**src/rtl/io_seg_display_port.sv**
```systemverilog
// Memory-mapped six-digit 7-segment output port. Stored 8-bit values are converted to two
// decimal digits per pair by one shared sequential double-dabble engine.
module io_seg_display_port #(
    parameter bit BLANK_TENS_ZERO = 1'b0,
    parameter int SHIFT_BITS      = 8
) (
    input  logic        clock,
    input  logic        reset,
    input  logic        wr_en,
    input  logic [1:0]  wr_addr,
    input  logic [7:0]  wr_data,
    output logic        busy,
    output logic [41:0] io_out
);

    localparam logic [1:0] ST_IDLE   = 2'd0;
    localparam logic [1:0] ST_SHIFT  = 2'd1;
    localparam logic [1:0] ST_COMMIT = 2'd2;
    localparam logic [2:0] LAST_SHIFT = 3'(SHIFT_BITS - 1);
    localparam logic [6:0] SEG_ZERO  = 7'b100_0000;
    localparam logic [6:0] SEG_ERR   = 7'b000_0110;
    localparam logic [6:0] SEG_BLANK = 7'b111_1111;

    logic [1:0]  state_r;
    logic [7:0]  value_r [0:2];
    logic [2:0]  pending_r;
    logic [1:0]  sel_r;
    logic        over_r;
    logic [19:0] shift_r;
    logic [2:0]  count_r;
    logic        busy_r;
    logic [41:0] seg_r;

    logic [2:0]  write_hit_s;
    logic [1:0]  lowest_s;
    logic [7:0]  load_val_s;
    logic [2:0]  clear_s;
    logic [2:0]  pending_next_s;
    logic [6:0]  tens_seg_s;
    logic [6:0]  ones_seg_s;

    function automatic logic [6:0] seg_of(input logic [3:0] d);
        logic [6:0] s;
        case (d)
            4'd0:    s = 7'b100_0000;
            4'd1:    s = 7'b111_1001;
            4'd2:    s = 7'b010_0100;
            4'd3:    s = 7'b011_0000;
            4'd4:    s = 7'b001_1001;
            4'd5:    s = 7'b001_0010;
            4'd6:    s = 7'b000_0010;
            4'd7:    s = 7'b111_1000;
            4'd8:    s = 7'b000_0000;
            4'd9:    s = 7'b001_0000;
            default: s = SEG_ERR;
        endcase
        return s;
    endfunction

    // One double-dabble iteration over {hundreds, tens, ones, binary}: correct then shift.
    function automatic logic [19:0] dabble_step(input logic [19:0] s);
        logic [19:0] t;
        t = s;
        for (int k = 0; k < 3; k++) begin
            t[8 + 4*k +: 4] = (t[8 + 4*k +: 4] >= 4'd5) ? (t[8 + 4*k +: 4] + 4'd3)
                                                          : t[8 + 4*k +: 4];
        end
        return {t[18:0], 1'b0};
    endfunction

    // Write decode, lowest-pending pick and pending-bit bookkeeping.
    always_comb begin
        write_hit_s = 3'b000;
        if (wr_en && (wr_addr != 2'd3)) begin
            write_hit_s[wr_addr] = 1'b1;
        end else begin
            write_hit_s = 3'b000;
        end

        if (pending_r[0]) begin
            lowest_s = 2'd0;
        end else if (pending_r[1]) begin
            lowest_s = 2'd1;
        end else begin
            lowest_s = 2'd2;
        end

        case (lowest_s)
            2'd0:    load_val_s = value_r[0];
            2'd1:    load_val_s = value_r[1];
            default: load_val_s = value_r[2];
        endcase

        clear_s = 3'b000;
        if ((state_r == ST_IDLE) && (pending_r != 3'b000)) begin
            clear_s[lowest_s] = 1'b1;
        end else begin
            clear_s = 3'b000;
        end
        // A write on the load edge wins, so the pair is converted again with the new value.
        pending_next_s = (pending_r & ~clear_s) | write_hit_s;
    end

    // Glyphs for the pair being committed.
    always_comb begin
        if (over_r) begin
            tens_seg_s = SEG_ERR;
            ones_seg_s = SEG_ERR;
        end else begin
            ones_seg_s = seg_of(shift_r[11:8]);
            if (BLANK_TENS_ZERO && (shift_r[15:12] == 4'd0)) begin
                tens_seg_s = SEG_BLANK;
            end else begin
                tens_seg_s = seg_of(shift_r[15:12]);
            end
        end
    end

    // Value registers, pending flags, conversion FSM and committed segment state.
    always_ff @(posedge clock) begin
        if (reset) begin
            state_r    <= ST_IDLE;
            value_r[0] <= 8'd0;
            value_r[1] <= 8'd0;
            value_r[2] <= 8'd0;
            pending_r  <= 3'b000;
            sel_r      <= 2'd0;
            over_r     <= 1'b0;
            shift_r    <= 20'd0;
            count_r    <= 3'd0;
            busy_r     <= 1'b0;
            seg_r      <= {6{SEG_ZERO}};
        end else begin
            for (int i = 0; i < 3; i++) begin
                if (write_hit_s[i]) begin
                    value_r[i] <= wr_data;
                end
            end
            pending_r <= pending_next_s;
            busy_r    <= (pending_r != 3'b000) || (state_r != ST_IDLE);
            case (state_r)
                ST_IDLE: begin
                    if (pending_r != 3'b000) begin
                        sel_r   <= lowest_s;
                        shift_r <= {12'd0, load_val_s};
                        over_r  <= (load_val_s >= 8'd100);
                        count_r <= 3'd0;
                        state_r <= ST_SHIFT;
                    end
                end
                ST_SHIFT: begin
                    shift_r <= dabble_step(shift_r);
                    count_r <= count_r + 3'd1;
                    if (count_r == LAST_SHIFT) begin
                        state_r <= ST_COMMIT;
                    end
                end
                ST_COMMIT: begin
                    case (sel_r)
                        2'd0:    seg_r[13:0]  <= {tens_seg_s, ones_seg_s};
                        2'd1:    seg_r[27:14] <= {tens_seg_s, ones_seg_s};
                        2'd2:    seg_r[41:28] <= {tens_seg_s, ones_seg_s};
                        default: seg_r        <= seg_r;
                    endcase
                    state_r <= ST_IDLE;
                end
                default: state_r <= ST_IDLE;
            endcase
        end
    end

    assign busy   = busy_r;
    assign io_out = seg_r;

endmodule

```
**config.mk**
```make
export PLATFORM = asap7
export DESIGN_NAME = io_seg_display_port
export DESIGN_NICKNAME = d
export VERILOG_FILES = /design/src/rtl/io_seg_display_port.sv
export SDC_FILE = /design/constraint.sdc
export NUM_CORES = 1
export LEC_CHECK = 0
export ABC_AREA = 1
export BUFFER_PORTS_ARGS = -buffer_cell BUFx2_ASAP7_75t_R
export CAP_MARGIN = 30
export CORE_UTILIZATION = 25
export CORNER = BC
export DETAILED_ROUTE_END_ITERATION = 12
export HOLD_SLACK_MARGIN = 12.0
export PLACE_DENSITY = 0.41
export SLEW_MARGIN = 40
export SYNTH_ARGS = -nofsm -noshare
export SYNTH_HDL_FRONTEND = slang
export SYNTH_SLANG_ARGS = --single-unit
export TNS_END_PERCENT = 20
```
**constraint.sdc**
```tcl
# times in ps, capacitances in fF
create_clock -name clock -period 540 [get_ports clock]
set_input_delay 54 -clock clock [delete_from_list [all_inputs] [get_ports clock]]
set_output_delay 54 -clock clock [all_outputs]
set_load 1 [all_outputs]
```
==> results by group, run 1 <==
STA
  – Sum Neg Setup Slack: 0 ps
  – Final worst setup slack: 273.6 ps
  – Final hold violations: 0
  – Skew final: about 5.4 ps
  – Final setup vio count: 0
  – F_max: ~3800 MHz
  – Max_slew headroom: between 40% and 50%
  – Final worst path period need: 266.4 ps
  – Final period util: about half
  – Slew of the pin with the lowest slew margin: 173.8 ps
  – Pins over their slew limit: 0
  – RSZ-0062 raised after global routing: false

Power
  – Max rail drop VDD: approximately 2.3 mV
  – PwrDens: about 7400 mW/mm^2
  – P_leak: ~0.053 uW

Synthesis
  – Area of the mapped netlist: around 73 sq um
  – Post-synth top flop: DFFHQNx1
  – Yosys reg bits: approximately 110
  – Asr flop ratio synth: 0%
  – Post-Syn Area per Cell: approximately 0.13 sq um
  – Synth warn: 1
  – Seq/Total Area, Yosys: 43.19%
  – Synth Net Count: between 500 and 600
  – Distinct cells, synth: 31
  – Synth Instances: between 500 and 600

Worst setup path
  – Crit-path leading delay family: buffers and inverters
  – Worst endpoint required time: roughly 590 ps
  – Critical path's largest stage delay: ~76 ps
  – CP max stage cell: INVx2
  – Reg2Reg Depth: 6
  – Critical Path AT: 318 ps
  – Worst path bufs/invs: 2
  – CP Launch Type: input pin
  – Worst Setup End Kind: flip-flop
  – Worst-path cell chain: BUFx2 > INVx2 > OA211x2 > NAND2x1 > NOR2x1 > AO21x1
  – Stages on the worst setup path: 6
  – Critical path class: input pin to flip-flop
  – Max FO, Critical Path: between 40 and 50
  – Worst reg-to-reg setup slack: about 280 ps

CTS
  – Postcts setup bufs: 0
  – Root Buffer: BUFx4
  – Hold-fix buffers, CTS: 0
  – Worst skew pair latency: ~53 ps
  – Num CTS Buffers: 9
  – Worst-path clk slew: ~29 ps
  – Max clock buf depth: 2
  – H-tree levels: 3
  – Clock sink total: 108
  – Post_cts resized: 0
  – CTS tree: built

Cells and area
  – Ratio of cells with drive above 1 in the final layout: around 30%
  – Final Net Count: around 630
  – Area growth, synth to finish: 11.18%
  – ANT cells: 0

Placed design
  – Port Buffers: 55
  – Gpl congestion: between 0.5 and 0.6
  – Worst slack, placed: ~210 ps
  – Post-DP HPWL: approximately 1000 microns

Floorplanning
  – Die height: 19.08 microns
  – Site Rows: 62
  – Initial Util: about a quarter
  – IO Pins: between 50 and 60
  – Core Area: about 280 sq um
  – Full die area: ~360 sq um
  – Die W: around 19 microns

Drt
  – Residual DRC count: 0
  – Wire per inst: 1.872 microns
  – Final ANT Viol Nets: 0
  – Router iterations before antenna repair: 3
  – Routed vias: about 4,600
  – DR iter-0 viols: ~110
  – Vias/cell: around 6
  – Post-Route WL: 1402 microns

GRT
  – Vias in the first global route: 4,373
  – Largest net degree at the start of global routing: 44
  – Overflow after GRT: 0
  – First-pass GRT wire length: about 2300 microns
  – All-Layer GR Usage: 4.838%
  – Grt M4 use: under 10%
  – GR Util M2: about an eighth
  – Gr busiest metal: M2
  – Routing usage on M3: just under 9%

Job
  – Max-Cap Viols: 0

Worst hold path
  – Min-delay worst type: input pin to flip-flop
  – Hold depth: 3

Outcome
  – Status: complete, no violations
==> routing by layer <==
metal  share of wire [%]  wire length (microns)
M2                    48                    666
M4                   5.1                     71
M5                   2.2                     31
M7                     0                      0
M3                    45                    632
M6                     0                      0
==> cells by family (layout without fill, tap and decap cells) <==
kind of cell,Yosys count,count (layout),share of synthesized area (%)
simple gates,130,130,17.42
xor+xnor,2,2,0.4399
compound gates,192,192,27.95
flops,108,108,43.19
buf+inv,150,193,11.00
==> cell usage after synthesis, types with 2 or more instances <==
cell type / count / share of area (%)
NAND2x1: 23 / 2.8
BUFx2: 20 / 2.0
AO32x1: 3 / 0.48
BUFx6f: 3 / 0.60
NAND2x2: 9 / 1.8
AND3x1: 16 / 1.9
OAI21x1: 25 / 4.0
AND2x2: 46 / 5.5
BUFx3: 3 / 0.36
NOR3x1: 2 / 0.44
INVx3: 4 / 0.40
NAND3x1: 3 / 0.66
AO22x1: 8 / 1.4
INVx2: 10 / 0.80
AO21x1: 76 / 9.1
OA211x2: 28 / 4.5
OA21x2: 8 / 1.1
AOI21x1: 37 / 5.9
OR2x2: 3 / 0.36
NOR2x2: 4 / 0.80
INVx1: 107 / 6.4
NOR2x1: 23 / 2.8
DFFHQNx1: 108 / 43
AOI22x1: 6 / 1.2
==> worst reg2reg max path, stage by stage, from the launching register on <==
cell	delay, ps
DFFHQNx1	53
INVx2	20
NOR2x1	16
AND3x1	56
INVx1	60
AO21x1	29
OA211x2	26
==> layout by cell type (no fill, tap or decap) <==
| cell type | instances |
|---|---|
| AND2x2 | 46 |
| AND3x1 | 16 |
| AO21x1 | 76 |
| AO221x1 | 1 |
| AO22x1 | 8 |
| AO32x1 | 3 |
| AOI21x1 | 37 |
| AOI22x1 | 6 |
| BUFx12 | 1 |
| BUFx2 | 55 |
| BUFx24 | 2 |
| BUFx4 | 9 |
| CKINVDCx5p33 | 1 |
| CKINVDCx6p67 | 1 |
| DFFHQNx1 | 108 |
| INVx1 | 107 |
| INVx2 | 10 |
| INVx3 | 4 |
| INVx4 | 1 |
| INVx5 | 2 |
| NAND2x1 | 23 |
| NAND2x2 | 9 |
| NAND3x1 | 3 |
| NAND3x2 | 1 |
| NOR2x1 | 23 |
| NOR2x2 | 4 |
| NOR3x1 | 2 |
| OA211x2 | 28 |
| OA21x2 | 8 |
| OAI21x1 | 25 |
| OR2x2 | 3 |
| XNOR2x2 | 1 |
| XOR2x2 | 1 |
==> layout make-up <==
| class | instances | area (sq um) |
|---|---|---|
| sequential | 108 | 31.49 |
| tap | 124 | 3.616 |
| multi-input combinational | 324 | 33.40 |
| clock inverter | 3 | 0.7727 |
| fill | 1279 | 203.7 |
| clock buffer | 12 | 2.027 |
| timing repair buffer | 55 | 4.010 |
| inverter | 123 | 5.745 |
==> report_power, final <==
group,switching (uW),total [uW],leakage [uW],internal [uW]
registers,8.04,322,0.0174,314
logic,37.6,63.3,0.0334,25.7
clock network,110,217,0.00212,108
==> per-stage QoR <==
stage | total power (uW) | hold WS (ps) | utilization, % | cell area [sq um] | cells
floorplan | 389.3 | 34.04 | - | 72.91 | 582
global placement | 399.0 | 34.96 | 27.49 | 78.27 | 734
detailed placement | 398.9 | 35.17 | 27.49 | 78.27 | 734
CTS | 607.4 | 25.80 | 28.47 | 81.06 | 749
global route | 619.9 | 24.40 | 28.47 | 81.06 | 749
finish | 603.0 | 26.21 | 28.47 | 81.06 | 749
==> worst paths after layout <==
path	from	to
worst min register to register	io_out[13]$_SDFFE_PP1P_	io_out[13]$_SDFFE_PP1P_
worst max-delay path	reset	value_r[0][15]$_DFFE_PP_
worst max register to register	state_r[0]$_SDFFE_PP0P_	io_out[0]$_SDFFE_PP0P_
worst min-delay path	wr_data[4]	value_r[0][20]$_DFFE_PP_
Power figures use the tool's default switching activity.
==> run 2: changes to the inputs <==
Settings changed: PLACE_DENSITY 0.41 to 0.43.
Clock period 540 ps to 230 ps, I/O delays scaled along.
==> results by group, run 2 (same netlist as run 1, synthesis figures left out) <==
Outcome
  – Status: complete, no violations

CTS
  – Clock sink total: ~110
  – CTS tree: built
  – Worst-path clk slew: around 26 ps
  – Worst skew pair latency: about 52 ps
  – H-tree levels: 3
  – Num CTS Buffers: 9
  – Postcts setup bufs: 0
  – Max clock buf depth: 2
  – Root Buffer: BUFx4

Cells and area
  – Most frequent cells in the layout: DFFHQNx1, INVx1, AO21x1
  – Multi-input logic area: between 30 and 40 sq um
  – Layout fillers: 1,270
  – Commonest non-fill, non-tap cell in the layout: DFFHQNx1
  – Fin area: between 80 and 90 sq um
  – Ratio of cells with drive above 1 in the final layout: between 30% and 40%
  – Area growth, synth to finish: 14.06%
  – ANT cells: 0
  – Final Net Count: about 670
  – Register area: roughly 31 sq um

STA
  – RSZ-0062 raised after global routing: false
  – Max_slew headroom: 74.50%
  – Final worst path period need: approximately 210 ps
  – Final hold violations: 0
  – Pins over their slew limit: 0
  – Slew of the pin with the lowest slew margin: 81.59 ps
  – Skew final: around 4.4 ps
  – Final period util: around 90%
  – Final setup vio count: 0
  – Sum Neg Setup Slack: 0 ps
  – F_max: between 4000 and 5000 MHz

Drt
  – DR iter-0 viols: 48
  – Vias/cell: 5.982
  – Post-Route WL: 1440 microns
  – M3 WL: ~630 microns
  – M2 WL: just over 700 microns
  – Routed vias: between 4,000 and 5,000
  – Router iterations before antenna repair: 3
  – Wire per inst: approximately 1.8 microns
  – Residual DRC count: 0
  – M4 wire len: 65 microns
  – Final ANT Viol Nets: 0

Worst setup path
  – Critical path class: flip-flop to flip-flop
  – Reg2Reg Depth: 7
  – CP Launch Type: flip-flop
  – Worst Setup End Kind: flip-flop
  – Reg-to-Reg Start: state_r[0]$_SDFFE_PP0P_
  – Worst endpoint required time: roughly 270 ps
  – Critical Path AT: roughly 260 ps
  – Worst reg-to-reg setup slack: 18 ps
  – Max FO, Critical Path: 9
  – CP max stage cell: DFFHQNx1
  – Critical path's largest stage delay: about 53 ps
  – Worst path bufs/invs: 1
  – Crit-path leading delay family: simple AND/OR/NAND/NOR gates
  – Worst-path cell chain: INVx2 > OAI21x1 > AND2x2 > OAI21x1 > NAND2x2 > NAND2x2 > AND2x2

Worst hold path
  – Worst hold start: wr_addr[1]
  – Hold EP: value_r[0][20]$_DFFE_PP_
  – Min-delay worst type: input pin to flip-flop
  – Hold depth: 4

Power
  – Flop pwr share: a little over half
  – Max rail drop VDD: roughly 3.6 mV
  – P_leak: between 0.05 and 0.06 uW
  – Comb power frac: about an eighth
  – Clock Power Share: between 30% and 40%
  – PwrDens: approximately 17,000 mW/mm^2
  – Switching share of total power: a little over a quarter
  – NetSw: roughly 370 uW
  – Int Pwr: 1015 uW
  – Pwr Total: between 1000 and 1500 uW

GRT
  – Largest net degree at the start of global routing: 36
  – Overflow after GRT: 0
  – Vias in the first global route: approximately 4,500
  – First-pass GRT wire length: 2324 microns
  – All-Layer GR Usage: between 5 and 6%

Floorplanning
  – Core Area: roughly 280 sq um
  – Site Rows: just over 60
  – IO Pins: between 50 and 60
  – Initial Util: around 26%
  – Die height: around 19 microns
  – Die W: about 19 microns
  – Full die area: about 360 sq um

Placed design
  – Gpl congestion: about 0.52
  – Placed cell area: about 80 sq um
  – Port Buffers: 55
  – Post-DP HPWL: between 1000 and 1500 microns

Job
  – Max-Cap Viols: 0
==> run 2: worst reg2reg max path: stages (launching register included) <==
cell	delay [ps]
DFFHQNx1	53
INVx2	22
OAI21x1	26
AND2x2	27
OAI21x1	30
NAND2x2	16
NAND2x2	15
AND2x2	16
==> run 2: through the flow <==
stage	std cells	util (%)	hold slack [ps]	worst slack (ps)
final	784	29.21	14.83	17.83
after global routing	784	29.21	12.73	10.34
after global placement	750	28.00	34.81	21.34
after floorplan	582	-	34.04	21.48
after detailed placement	750	28.00	35.05	17.45
after CTS	784	29.21	12.40	18.31
==> run 2: power by group through the flow <==
stage               clock network (uW)  logic [uW]  registers [uW]
floorplan                            0         137             777
detailed placement                   0         165             779
global placement                     0         165             779
CTS                                479         172             750
finish                             466         170             749
global route                       499         181             751
==> run 2: layer usage <==
layer	up-vias	share of wire, %	GRT usage (%)
M2	2509	49	12.98
M5	0	2.6	1.635
M3	144	44	8.866
M4	29	4.5	1.068
M7	-	0	0
M1	2008	-	-
M6	0	0	0
==> run 2: layout make-up <==
class                           instances  area share, %
Tap cell                              124          4.348
Clock buffer                           12          2.051
Sequential cell                       108          37.87
Inverter                              123          6.907
Timing Repair Buffer                   89          8.152
Multi-Input combinational cell        324          40.16
Clock inverter                          4         0.5084
==> run 2: worst max-delay path by stage <==
stage / slack, ps / cells after the start / from / endpoint
2_1_floorplan: 21 / 9 / state_r[1]$_SDFFE_PP0P_ / flip-flop
3_3_place_gp: 21 / 7 / state_r[0]$_SDFFE_PP0P_ / flip-flop
3_5_place_dp: 17 / 7 / state_r[0]$_SDFFE_PP0P_ / flip-flop
4_1_cts: 18 / 7 / state_r[0]$_SDFFE_PP0P_ / flip-flop
5_1_grt: 10 / 7 / state_r[0]$_SDFFE_PP0P_ / flip-flop
6_report: 18 / 7 / state_r[0]$_SDFFE_PP0P_ / flip-flop
==> run 2: what timing repair did <==
item / CTS / global route
hold buffers: 18 / 0
endpoints found under the hold margin: 26 / 0
resized for setup: 0 / 0
==> run 3: changes to the inputs <==
Settings changed: BUFFER_PORTS_ARGS -buffer_cell BUFx2_ASAP7_75t_R to -buffer_cell BUFx4_ASAP7_75t_R.
==> results by group, run 3 (same netlist as run 1, synthesis figures left out) <==
Drt
  – Routed vias: 4,818
  – Final ANT Viol Nets: 0
  – Vias/cell: between 6 and 7
  – Residual DRC count: 0
  – DR iter-0 viols: ~90
  – Post-Route WL: 1441 microns
  – Router iterations before antenna repair: 2
  – Wire per inst: roughly 1.8 microns

Cells and area
  – Commonest non-fill, non-tap cell in the layout: DFFHQNx1
  – Fin cells: 781
  – Ratio of cells with drive above 1 in the final layout: about a third
  – Area growth, synth to finish: 15.52%
  – ANT cells: 0
  – Final Core Density: between 20 and 30%
  – Final Net Count: between 600 and 700
  – Most frequent cells in the layout: DFFHQNx1, INVx1, AO21x1

Floorplanning
  – Die height: around 19 microns
  – Full die area: about 360 sq um
  – Die W: 19.08 microns
  – Core Area: roughly 280 sq um
  – IO Pins: 56
  – Site Rows: 62
  – Initial Util: between 20% and 30%

CTS
  – CTS tree: built
  – Clock sink total: ~110
  – Worst-path clk slew: ~26 ps
  – Root Buffer: BUFx4
  – Num CTS Buffers: 9
  – Max clock buf depth: 2
  – Postcts setup bufs: 0
  – Worst skew pair latency: a little over 50 ps
  – H-tree levels: 3

STA
  – Pins over their slew limit: 0
  – RSZ-0062 raised after global routing: false
  – Final worst path period need: approximately 210 ps
  – Final setup vio count: 0
  – Skew final: 4.710 ps
  – F_max: 4663 MHz
  – Final hold violations: 0
  – Slew of the pin with the lowest slew margin: 80.83 ps
  – Final period util: between 90 and 100%
  – Max_slew headroom: 74.74%
  – Sum Neg Setup Slack: 0 ps

Power
  – Int Pwr: just over 900 uW
  – P_leak: 0.05678 uW
  – Flop pwr share: a little under three fifths
  – Clock Power Share: between 20 and 30%
  – PwrDens: about 16,000 mW/mm^2
  – NetSw: between 300 and 400 uW
  – Switching share of total power: between 20% and 30%
  – Max rail drop VDD: slightly above 3 mV
  – Comb power frac: a little over an eighth

GRT
  – Vias in the first global route: ~4,600
  – All-Layer GR Usage: ~5.0%
  – First-pass GRT wire length: 2334 microns
  – Largest net degree at the start of global routing: 36
  – Overflow after GRT: 0

Worst hold path
  – Hold depth: 4
  – Min-delay worst type: input pin to flip-flop
  – Hold EP: value_r[0][1]$_DFFE_PP_
  – Worst hold start: wr_data[1]

Worst setup path
  – Worst endpoint required time: 272 ps
  – Worst Setup End Kind: flip-flop
  – Reg2Reg Depth: 7
  – Max FO, Critical Path: 10
  – Critical path class: flip-flop to flip-flop
  – Worst-path cell chain: INVx2 > OAI21x1 > AND2x2 > OAI21x1 > NAND2x2 > NAND2x2 > AND2x2
  – CP max stage cell: DFFHQNx1
  – Worst path bufs/invs: 1
  – CP Launch Type: flip-flop
  – Critical Path AT: approximately 260 ps
  – Critical path's largest stage delay: around 53 ps
  – Reg-to-Reg Start: state_r[0]$_SDFFE_PP0P_
  – Worst reg-to-reg setup slack: 16 ps
  – Crit-path leading delay family: simple AND/OR/NAND/NOR gates

Placed design
  – Cells after DPL: 750
  – Port Buffers: 55
  – Gpl congestion: 0.5165
  – Post-DP HPWL: between 1000 and 1500 microns

Outcome
  – Status: complete, no violations

Job
  – Max-Cap Viols: 0
## run 3: changes by cell type in the layout (fill, tap and decap cells not counted), sizes merged
cell | before | now
INV | 127 | 129
BUF | 101 | 95
CKINVDC | 0 | 1
## run 3: metal layers
layer	wire length [microns]	GRT usage, %	vias to the layer above
M2	694	12.82	2605
M7	0	0	-
M3	631	8.999	183
M5	38	1.545	0
M1	-	-	2002
M6	0	0	0
M4	78	1.176	28
## run 3: stage by stage
stage                     area, sq um  hold slack (ps)  power [uW]  setup slack (ps)
after floorplan                 72.91            34.04       913.8             21.48
after global placement          81.33            34.79       951.3             17.26
after detailed placement        81.33            35.37       951.4             15.56
after CTS                       84.08            12.24        1329             15.19
after global routing            84.23            12.35        1359             4.835
final                           84.23            14.89        1319             15.57
## run 3: worst max-delay path by stage
stage	startpoint	to	slack, ps	cells after the start
6_report	state_r[0]$_SDFFE_PP0P_	flip-flop	16	7
5_1_grt	state_r[1]$_SDFFE_PP0P_	flip-flop	5	9
3_5_place_dp	state_r[0]$_SDFFE_PP0P_	flip-flop	16	7
4_1_cts	state_r[1]$_SDFFE_PP0P_	flip-flop	15	9
2_1_floorplan	state_r[1]$_SDFFE_PP0P_	flip-flop	21	9
3_3_place_gp	state_r[1]$_SDFFE_PP0P_	flip-flop	17	9
## run 3: area by class of cell
type                    instances  area, sq um
clock inverters                 7       0.8894
repair buffers                 86        8.165
clock buffers                   9       0.9185
well taps                     124        3.616
inverters                     123        5.745
fillers                      1319        200.5
flip-flops and latches        108        31.49
multi-input cells             324        33.40
## run 3: power by group through the flow
stage                     sequential, uW  clock (uW)  combinational [uW]
after global routing                 751         421                 187
after global placement               779           0                 172
final                                750         393                 176
after floorplan                      777           0                 137
after CTS                            750         401                 178
after detailed placement             779           0                 172
## run 3: repair_timing
action                     in CTS  in global routing
hold buffers                   13                  2
setup endpoints to repair       0                  0
hold endpoints to repair       34                  6
resized for setup               0                  0
## run 3: worst register-to-register path: stages, from the launching register on
cell and delay [ps]:
DFFHQNx1 53, INVx2 21, OAI21x1 26, AND2x2 28
OAI21x1 30, NAND2x2 16, NAND2x2 15, AND2x2 16
